--- src/rtl/gray_counter.sv ---
// -----------------------------------------------------------------------------
// gray_counter
//
// Registered up/down counter that keeps a binary and a Gray view of the same
// count. Typical uses are async-FIFO pointers and glitch-free position or
// state encoding. Supports a parallel load in either binary or Gray encoding
// and a registered terminal-count flag.
//
// Priority at each rising clock edge is rst > load > en.
//
// Optional build macro:
//   GRAY_COUNTER_SAT_EN - when defined, the counter saturates at the ends of
//                         its range instead of wrapping. tc is raised on every
//                         cycle that requests an out-of-range step.
//
// Parameters:
//   WIDTH     - counter width in bits (1..32)
//   RESET_VAL - binary count loaded on reset (must be < 2**WIDTH)
//
// Ports:
//   clk       in   rising-edge clock
//   rst       in   synchronous, active-high reset
//   en        in   count enable, one step per cycle while high
//   up        in   direction: 1 = increment, 0 = decrement
//   load      in   parallel load strobe (overrides en/up)
//   load_gray in   encoding of load_val: 1 = Gray, 0 = binary
//   load_val  in   [WIDTH] load value
//   bin_out   out  [WIDTH] registered binary count
//   gray_out  out  [WIDTH] registered Gray count, bin_out ^ (bin_out >> 1)
//   tc        out  registered terminal-count flag
//
// All outputs come straight from flops; there is no input-to-output
// combinational path.
// -----------------------------------------------------------------------------
module gray_counter #(
    parameter int unsigned WIDTH     = 4,
    parameter int unsigned RESET_VAL = 0
) (
    input  logic             clk,
    input  logic             rst,
    input  logic             en,
    input  logic             up,
    input  logic             load,
    input  logic             load_gray,
    input  logic [WIDTH-1:0] load_val,
    output logic [WIDTH-1:0] bin_out,
    output logic [WIDTH-1:0] gray_out,
    output logic             tc
);

    localparam logic [WIDTH-1:0] RESET_BIN  = WIDTH'(RESET_VAL);
    localparam logic [WIDTH-1:0] RESET_GRAY = RESET_BIN ^ (RESET_BIN >> 1);
    localparam logic [WIDTH-1:0] MAX_VAL    = {WIDTH{1'b1}};
    localparam logic [WIDTH-1:0] MIN_VAL    = {WIDTH{1'b0}};
    localparam logic [WIDTH-1:0] ONE        = WIDTH'(1);

    // Gray-to-binary: each binary bit is the XOR of all Gray bits at or
    // above its position, built MSB-first.
    function automatic logic [WIDTH-1:0] gray2bin(input logic [WIDTH-1:0] g);
        logic [WIDTH-1:0] b;
        b            = '0;
        b[WIDTH-1]   = g[WIDTH-1];
        for (int i = WIDTH - 2; i >= 0; i--) begin
            b[i] = b[i+1] ^ g[i];
        end
        return b;
    endfunction

    logic [WIDTH-1:0] bin_q,  bin_d;
    logic [WIDTH-1:0] gray_q, gray_d;
    logic             tc_q,   tc_d;

    // Edge conditions of the current count relative to the requested step.
    logic at_max;
    logic at_min;

    assign at_max = (bin_q == MAX_VAL);
    assign at_min = (bin_q == MIN_VAL);

    // Next-state logic. tc defaults low so that hold, load and normal steps
    // all clear it; only an edge step raises it.
    always_comb begin
        bin_d = bin_q;
        tc_d  = 1'b0;

        if (load) begin
            bin_d = load_gray ? gray2bin(load_val) : load_val;
        end else if (en) begin
            if (up) begin
                if (at_max) begin
`ifdef GRAY_COUNTER_SAT_EN
                    bin_d = bin_q;
`else
                    bin_d = MIN_VAL;
`endif
                    tc_d  = 1'b1;
                end else begin
                    bin_d = bin_q + ONE;
                end
            end else begin
                if (at_min) begin
`ifdef GRAY_COUNTER_SAT_EN
                    bin_d = bin_q;
`else
                    bin_d = MAX_VAL;
`endif
                    tc_d  = 1'b1;
                end else begin
                    bin_d = bin_q - ONE;
                end
            end
        end

        // Gray view is always derived from the next binary value, so the two
        // registers can never disagree.
        gray_d = bin_d ^ (bin_d >> 1);
    end

    always_ff @(posedge clk) begin
        if (rst) begin
            bin_q  <= RESET_BIN;
            gray_q <= RESET_GRAY;
            tc_q   <= 1'b0;
        end else begin
            bin_q  <= bin_d;
            gray_q <= gray_d;
            tc_q   <= tc_d;
        end
    end

    assign bin_out  = bin_q;
    assign gray_out = gray_q;
    assign tc       = tc_q;

endmodule
--- config.mk ---
export PLATFORM = asap7
export DESIGN_NAME = gray_counter
export DESIGN_NICKNAME = d
export VERILOG_FILES = /design/src/rtl/gray_counter.sv
export SDC_FILE = /design/constraint.sdc
export NUM_CORES = 1
export LEC_CHECK = 0
export ABC_CLOCK_PERIOD_IN_PS = 153
export BUFFER_PORTS_ARGS = -buffer_cell BUFx4_ASAP7_75t_R
export CORE_MARGIN = 0.75
export CORE_UTILIZATION = 46
export CORNER = BC
export CTS_CLUSTER_SIZE = 10
export DETAILED_ROUTE_END_ITERATION = 6
export PLACE_DENSITY = 0.73
export SKIP_CTS_REPAIR_TIMING = 1
export SLEW_MARGIN = 20
export SYNTH_ARGS = -nofsm -noshare
export SYNTH_HDL_FRONTEND = slang
export SYNTH_SLANG_ARGS = --single-unit
--- constraint.sdc ---
# times in ps, capacitances in fF
create_clock -name clk -period 153 [get_ports clk]
set_input_delay 15.3 -clock clk [delete_from_list [all_inputs] [get_ports clk]]
set_output_delay 15.3 -clock clk [all_outputs]
set_load 0.5 [all_outputs]
==> impl_metrics.tcl, run 1 <==
set metrics [dict create \
    crit_end "gray_out[1]" \
    clock_skew_ps 2.360 \
    drive_above_1_share 0.6168 \
    cp.arrival_ps 190 \
    synth_top_area_share 0.2759 \
    cts_sinks 8 \
    die_h_um 5.787 \
    timing.final.crit_share 1.102 \
    place_congestion 0.5387 \
    grt_max_degree 7 \
    synth_cell_type_count 31 \
    drtIter0Drc 4 \
    cts_tree "built" \
    start_util 0.4894 \
    rsz0062_at_grt "true" \
    worst_slew_pin_slew_ps 35.79 \
    n_fill_cell 88 \
    worst-path-max-fanout 5 \
    r2r-start "bin_out[0]" \
    wl_per_cell_um 1.168 \
    hold_viol 0 \
    insertion_delay_ps 29 \
    async_reset_ff_frac 0 \
    status "complete, but fails checks" \
    dpl.hpwl_um 137.8 \
    synth_area_leader_cell "DFFHQNx1" \
    setup_violations 7 \
    io_pins 19 \
    h-tree-depth 1 \
    firstDrtPassIters 2 \
    power_density_nw_per_um2 22810 \
    overflow 0 \
    fmax_ghz 5.931 \
    clockBufferDepth 2 \
    violations "setup timing" \
    slew_violations 0 \
    reg2reg_to "gray_out[1]" \
    synth-main-ff-cell "DFFHQNx1" \
    power_uw 293.0 \
    syn_to_final_growth_pct 51.90 \
    routed_wl_um 160 \
    synth_cells 69 \
    antenna_cells 0 \
    synth_seq_cells 8 \
    dp_cells 130 \
    grt_pass1_vias 707 \
    die_x_um 5.787 \
    rows 15 \
    coreArea_um2 17.28 \
    r2r_setup_slack_ps -16 \
    grt_pass1_wl_um 282 \
    cap_violations 0 \
    fin_ws_ps -15.62 \
    ir_drop_v 0.009875 \
    pre_cts_slack_ps -21.19 \
    cts_root_buf "BUFx2" \
    clk_pin_slew_worst_paths_ps 14 \
    start_kind "register" \
    final_antenna_net_count 0 \
    power_leakage_nw 8.605 \
    worstPathRequired_ps 174 \
    drc_errors 0 \
    syn-mean-instance-area_um2 0.1226 \
    dieArea_um2 33.49 \
    utilization 0.7435 \
    vias 686 \
    cp-startpoint "bin_out[0]" \
    cts_made_buffers 3 \
    synthTopCellsByArea "DFFHQNx1 28%, AND2x2 6.2%, XNOR2x1 6.2%, INVx1 5.7%, NOR2x1 4.1%" \
    worst-r2r-cell-count 6 \
    nets 118 \
    grtUsageTotal 0.06650 \
    hold_path_class "input pin to register" \
    synth_nets 79 \
    crit_type "register to register" \
    final_cells 137 \
    cp-end-kind "register" \
    yosysWarnings 1 \
    period_minus_slack_ps 168.6 \
    netlist_area_um2 8.456 \
    slew_headroom 0.8882 \
    io_buffers 18 \
    ys_seq_area_frac 0.2759 \
    via_per_inst 5.007 \
]
## area by class of cell
cell class              instances  area [µm²]  area share
multi-input cells              44       5.147      0.4007
repair buffers                 37       3.485      0.2713
flip-flops and latches          8       2.347      0.1827
well taps                      30      0.8748     0.06810
inverters                      14      0.6998     0.05448
clock buffers                   4      0.2916     0.02270
## registers in the layout, indices dropped and copies added (netlist names)
| register | flops |
|---|---|
| bin_out | 4 |
| gray_out | 3 |
| tc | 1 |
## power breakdown
group	leakage (nW)	total [mW]	internal, mW	switching [mW]
clock	0.174	0.0653	0.0345	0.0308
sequential	1.32	0.0999	0.0925	0.00742
combinational	7.11	0.128	0.0821	0.0457
total	8.60	0.293	0.209	0.0839
## cells in the mapped netlist, drive strengths merged, types with 2 or more instances
| cell type | number |
|---|---|
| OAI21 | 2 |
| BUF | 3 |
| XOR2 | 3 |
| AND4 | 5 |
| NAND2 | 3 |
| XNOR2 | 5 |
| NOR2 | 4 |
| OR3 | 3 |
| DFFHQN | 8 |
| OR2 | 2 |
| OR4 | 3 |
| INV | 14 |
| AND2 | 7 |
## per-stage QoR
| stage | hold slack [ps] | setup TNS, ps | instance area (µm²) |
|---|---|---|---|
| after global placement | 30.51 | -71.71 | 12.31 |
| after detailed placement | 30.78 | -90.19 | 12.31 |
| after floorplan | 10.51 | -47.31 | 8.471 |
| final | 11.49 | -54.13 | 12.85 |
| after global routing | 11.45 | -81.36 | 12.85 |
| after CTS | -0.07531 | -63.08 | 12.60 |
## kinds of logic (layout without fill, tap and decap cells)
family / Yosys count / in the layout / synth area share
buf+inv: 17 / 55 / 0.1155
compound gates: 8 / 8 / 0.1241
xor+xnor: 8 / 8 / 0.1586
flops: 8 / 8 / 0.2759
simple gates: 28 / 28 / 0.3259
## per-layer routing
metal	share of wire	up-vias	wire, µm	track usage
M2	0.38	342	61	0.1260
M4	0.088	12	14	0.03778
M6	0	0	0	0
M3	0.48	41	77	0.1395
M1	-	291	-	-
M7	0	-	0	0
M5	0.038	0	6	0.01969
## how the worst min path moves through the flow
stage | start | to | slack [ps] | depth (start not counted)
after floorplan | rst | bin_out[3] | 11 | 1
after global placement | rst | bin_out[3] | 31 | 2
after detailed placement | rst | bin_out[3] | 31 | 2
after CTS | rst | bin_out[3] | -0.08 | 2
after global routing | rst | bin_out[3] | 11 | 3
final | rst | bin_out[3] | 11 | 3
## critical path, cell delays in order (launching register included)
cell and delay [ps]:
DFFHQNx2 53, INVx4 9, AND4x2 26, OR4x1 14, OA211x2 25, XNOR2x1 17
AND2x2 15
## placed cells by master (no fill, tap or decap), drive strengths merged
| master | n |
|---|---|
| AOI21 | 1 |
| NAND2 | 3 |
| OR3 | 3 |
| AO31 | 1 |
| OA211 | 1 |
| NAND3 | 1 |
| OA21 | 1 |
| NOR2 | 4 |
| XOR2 | 3 |
| XNOR2 | 5 |
| INV | 14 |
| AO21 | 1 |
| OR4 | 3 |
| BUF | 41 |
| AND2 | 7 |
| OAI21 | 2 |
| DFFHQN | 8 |
| AO221 | 1 |
| OR2 | 2 |
| AND4 | 5 |
Note: power is estimated with default switching activity, not from simulation.
==> run 2, diff against run 1 <==
CORE_UTILIZATION = 40   (was 46)
PLACE_DENSITY = 0.65   (was 0.73)
==> run 2 against run 1 <==
Compared with the run above: the run still ends with setup timing unresolved; design area down 1.6%; sequential share of layout area up 0.41 points; global-route usage down 1.1 points; routed wire length down 13%; clock power down 3%; sequential power about the same; via count down 3.5%; die area up 11%; critical path depth down 1; count of clock-buffer cells in the layout unchanged; critical path type unchanged; highest routed layer unchanged.
==> impl_metrics.tcl, run 2 (synthesized netlist as in run 1, its figures left out) <==
set metrics [dict create \
    vias 662 \
    worstPathRequired_ps 176 \
    coreArea_um2 19.83 \
    grt_pass1_wl_um 246 \
    ir_drop_v 0.008102 \
    io_pins 19 \
    h-tree-depth 1 \
    hold_viol 0 \
    postLayoutCellArea_um2 12.64 \
    p_int_uw 206.6 \
    p_sw_uw 80.26 \
    place_area_um2 12.33 \
    drtIter0Drc 9 \
    cap_violations 0 \
    slew_violations 0 \
    setup_violations 5 \
    cts_root_buf "BUFx2" \
    wl_m2_um 57 \
    power_density_nw_per_um2 22690 \
    crit_type "register to register" \
    power_leakage_nw 8.445 \
    power_uw 286.9 \
    syn_to_final_growth_pct 49.49 \
    cp.arrival_ps 192 \
    clock_skew_ps 2.310 \
    seqPwrFrac 0.349 \
    grt_pass1_vias 646 \
    period_minus_slack_ps 168.7 \
    grtUsageTotal 0.05570 \
    drc_errors 0 \
    status "complete, but fails checks" \
    cts_sinks 8 \
    die_x_um 6.097 \
    largest_register_ffs 4 \
    violations "setup timing" \
    die_h_um 6.097 \
    fin_ws_ps -15.74 \
    worst-path-max-fanout 5 \
    drive_above_1_share 0.6117 \
    m4_length_um 11 \
    final_cells 135 \
    clockBufferDepth 2 \
    nets 114 \
    io_buffers 18 \
    power_frac_clock 0.221 \
    via_per_inst 4.904 \
    place_congestion 0.5370 \
    final_antenna_net_count 0 \
    dp_cells 131 \
    cts_tree "built" \
    start_util 0.4264 \
    overflow 0 \
    hold_path_class "input pin to register" \
    clk_pin_slew_worst_paths_ps 13 \
    final_common_cell "BUFx4" \
    firstDrtPassIters 2 \
    final_cell_mix "18 x BUFx4, 14 x BUFx3, 11 x INVx1" \
    insertion_delay_ps 28 \
    timing.final.crit_share 1.103 \
    r2r_setup_slack_ps -16 \
    dpl.hpwl_um 128.7 \
    worst_slew_pin_slew_ps 32.67 \
    dieArea_um2 37.17 \
    antenna_cells 0 \
    grt_max_degree 7 \
    cp-end-kind "register" \
    cts_made_buffers 3 \
    rsz0062_at_grt "true" \
    top_layer_used "M5" \
    slew_headroom 0.8979 \
    rows 16 \
    start_kind "register" \
    dr_wl_m3_um 64 \
    routed_wl_um 140 \
    pre_cts_slack_ps -20.74 \
    switching_share 0.2798 \
    comb_power_share 0.429 \
    wl_per_cell_um 1.037 \
    fmax_ghz 5.926 \
]
## run 2: final timing paths
check / startpoint / endpoint / cells after the start
worst max-delay path: bin_out[0] / gray_out[2] / 5
worst min-delay path: rst / bin_out[3] / 2
worst max register to register: bin_out[0] / gray_out[2] / 5
worst min register to register: bin_out[3] / tc / 3
## run 2: final cells by class
type,count,area [µm²]
tap,32,0.9331
sequential,8,2.362
multi-input combinational,44,5.147
inverter,14,0.6998
timing repair buffer,33,3.208
fill,117,7.188
clock buffer,4,0.2916
## run 2: metrics by stage
stage	utilization	hold WS, ps	TNS (ps)
floorplan	-	10.51	-47.31
global placement	0.6221	30.47	-71.98
detailed placement	0.6221	31.04	-86.22
CTS	0.6368	0.1023	-58.84
global route	0.6375	0.1198	-67.17
finish	0.6375	0.8147	-48.20
## run 2: power groups by stage
stage	clock network [mW]	registers, mW	logic (mW)
after CTS	0.0640	0.0999	0.124
after detailed placement	0	0.102	0.124
after global placement	0	0.102	0.123
after floorplan	0	0.101	0.0740
after global routing	0.0671	0.101	0.129
final	0.0635	0.100	0.123
## run 2: layer usage
metal  up-vias  GRT usage
M1         284          -
M2         333     0.1235
M3          33     0.1013
M4          12    0.01671
M5           0    0.03346
M6           0          0
M7           -          0
## run 2: worst max-delay path, cell delays in order (launching register included)
cell	delay, ps
DFFHQNx2	53
OR4x2	38
AND4x1	15
OR3x2	26
XNOR2x1	17
AND2x4	14
==> run 3, diff against run 2 <==
CELL_PAD_IN_SITES_DETAIL_PLACEMENT = 0   (was unset)
CELL_PAD_IN_SITES_GLOBAL_PLACEMENT = 1   (was unset)
CORE_MARGIN = 1   (was 0.75)
CORE_UTILIZATION = 35   (was 40)
PLACE_DENSITY = 0.73   (was 0.65)
==> run 3 against run 2 <==
Compared with the run above: the flow still finishes with violations (setup timing); hold slack better by 0.45 ps; largest cell class unchanged; critical path type unchanged; global-route usage is 1.5 points lower; highest routed layer unchanged; largest power group unchanged; critical path depth stayed put; clock power is 0.8% higher; non-clock buffer count is 2 higher; utilization is 6.0 points lower; count of clock-buffer cells in the layout stayed put; worst setup slack better by 0.36 ps; sequential power hardly changed; die area is 29% higher; design area is 1.8% higher; final cell count is 3.0% higher.
==> impl_metrics.tcl, run 3 (synthesized netlist as in run 1, its figures left out) <==
set metrics [dict create \
    rows 17 \
    firstDrtPassIters 2 \
    grt_pass1_vias 670 \
    hold_viol 0 \
    slew_violations 0 \
    dieArea_um2 47.82 \
    pre_cts_slack_ps -20.71 \
    die_x_um 6.915 \
    comb_power_share 0.435 \
    violations "setup timing" \
    slew_headroom 0.8957 \
    cts_tree "built" \
    drive_above_1_share 0.6190 \
    io_pins 19 \
    clockBufferDepth 2 \
    status "complete, but fails checks" \
    wl_per_cell_um 1.065 \
    grt_pass1_wl_um 255 \
    cts_sinks 8 \
    fmax_ghz 5.939 \
    power_density_nw_per_um2 22570 \
    final_cell_mix "18 x BUFx4, 16 x BUFx3, 11 x INVx1" \
    hold_path_class "input pin to register" \
    worst-path-max-fanout 5 \
    antenna_cells 0 \
    ir_drop_v 0.008090 \
    largest_register_ffs 4 \
    timing.final.crit_share 1.101 \
    io_buffers 18 \
    grtUsageTotal 0.04103 \
    die_h_um 6.915 \
    nets 116 \
    power_leakage_nw 8.602 \
    insertion_delay_ps 29 \
    overflow 0 \
    worst_slew_pin_slew_ps 33.37 \
    switching_share 0.2808 \
    multiInputGateArea_um2 5.147 \
    n_fill_cell 130 \
    setup_violations 5 \
    cp-end-kind "register" \
    seqPwrFrac 0.345 \
    seq_area_um2 2.362 \
    power_frac_clock 0.220 \
    dpl.hpwl_um 128.3 \
    period_minus_slack_ps 168.4 \
    vias 663 \
    holdWs_ps 1.260 \
    cts_root_buf "BUFx2" \
    clk_pin_slew_worst_paths_ps 14 \
    cap_violations 0 \
    p_sw_uw 81.59 \
    final_antenna_net_count 0 \
    routed_wl_um 148 \
    drtIter0Drc 16 \
    worstPathRequired_ps 176 \
    rsz0062_at_grt "true" \
    start_kind "register" \
    crit_type "register to register" \
    cts_made_buffers 3 \
    coreArea_um2 22.31 \
    grt_max_degree 7 \
    final_common_cell "BUFx4" \
    via_per_inst 4.770 \
    fin_tns_setup_ps -49.09 \
    p_int_uw 208.9 \
    cp.arrival_ps 191 \
    syn_to_final_growth_pct 52.25 \
    drc_errors 0 \
    clock_skew_ps 2.504 \
    power_uw 290.5 \
    start_util 0.3791 \
    h-tree-depth 1 \
    place_congestion 0.4801 \
    fin_ws_ps -15.38 \
]
## run 3: power groups by stage
stage	registers (mW)	clock network, mW	logic [mW]
after CTS	0.100	0.0641	0.124
after global routing	0.101	0.0669	0.132
after global placement	0.102	0	0.123
after detailed placement	0.102	0	0.124
final	0.100	0.0640	0.126
after floorplan	0.101	0	0.0740
## run 3: worst max-delay path, cell delays in order (launching register included)
cell and delay, ps:
DFFHQNx2 53, AND4x2 20, OR4x1 25, OA211x2 31, XNOR2x1 18, AND2x4 14
## run 3: path summary, 6_finish.rpt
path                                  from     endpoint  slack (ps)  depth (start not counted)
worst max register to register  bin_out[0]  gray_out[2]         -15                          5
worst max-delay path            bin_out[0]  gray_out[2]         -15                          5
worst min register to register  bin_out[3]           tc          63                          3
worst min-delay path                   rst   bin_out[3]           1                          2
## run 3: area by class of cell
class / instances / share of cell area
tap: 34 / 0.07701
inverter: 14 / 0.05436
timing repair buffer: 35 / 0.2627
multi-input combinational: 44 / 0.3998
clock buffer: 4 / 0.02265
sequential: 8 / 0.1835
## run 3: through the flow
stage | utilization | area [µm²] | std cells
final | 0.5771 | 12.87 | 139
after global placement | 0.5556 | 12.39 | 133
after detailed placement | 0.5556 | 12.39 | 133
after global routing | 0.5771 | 12.87 | 139
after floorplan | - | 8.471 | 69
after CTS | 0.5686 | 12.68 | 137
## run 3: layer usage
| metal | GRT usage | wire [µm] | up-vias |
|---|---|---|---|
| M6 | 0 | 0 | 0 |
| M1 | - | - | 288 |
| M7 | 0 | 0 | - |
| M2 | 0.08659 | 59 | 328 |
| M5 | 0.03327 | 11 | 0 |
| M3 | 0.07087 | 63 | 36 |
| M4 | 0.01286 | 13 | 11 |
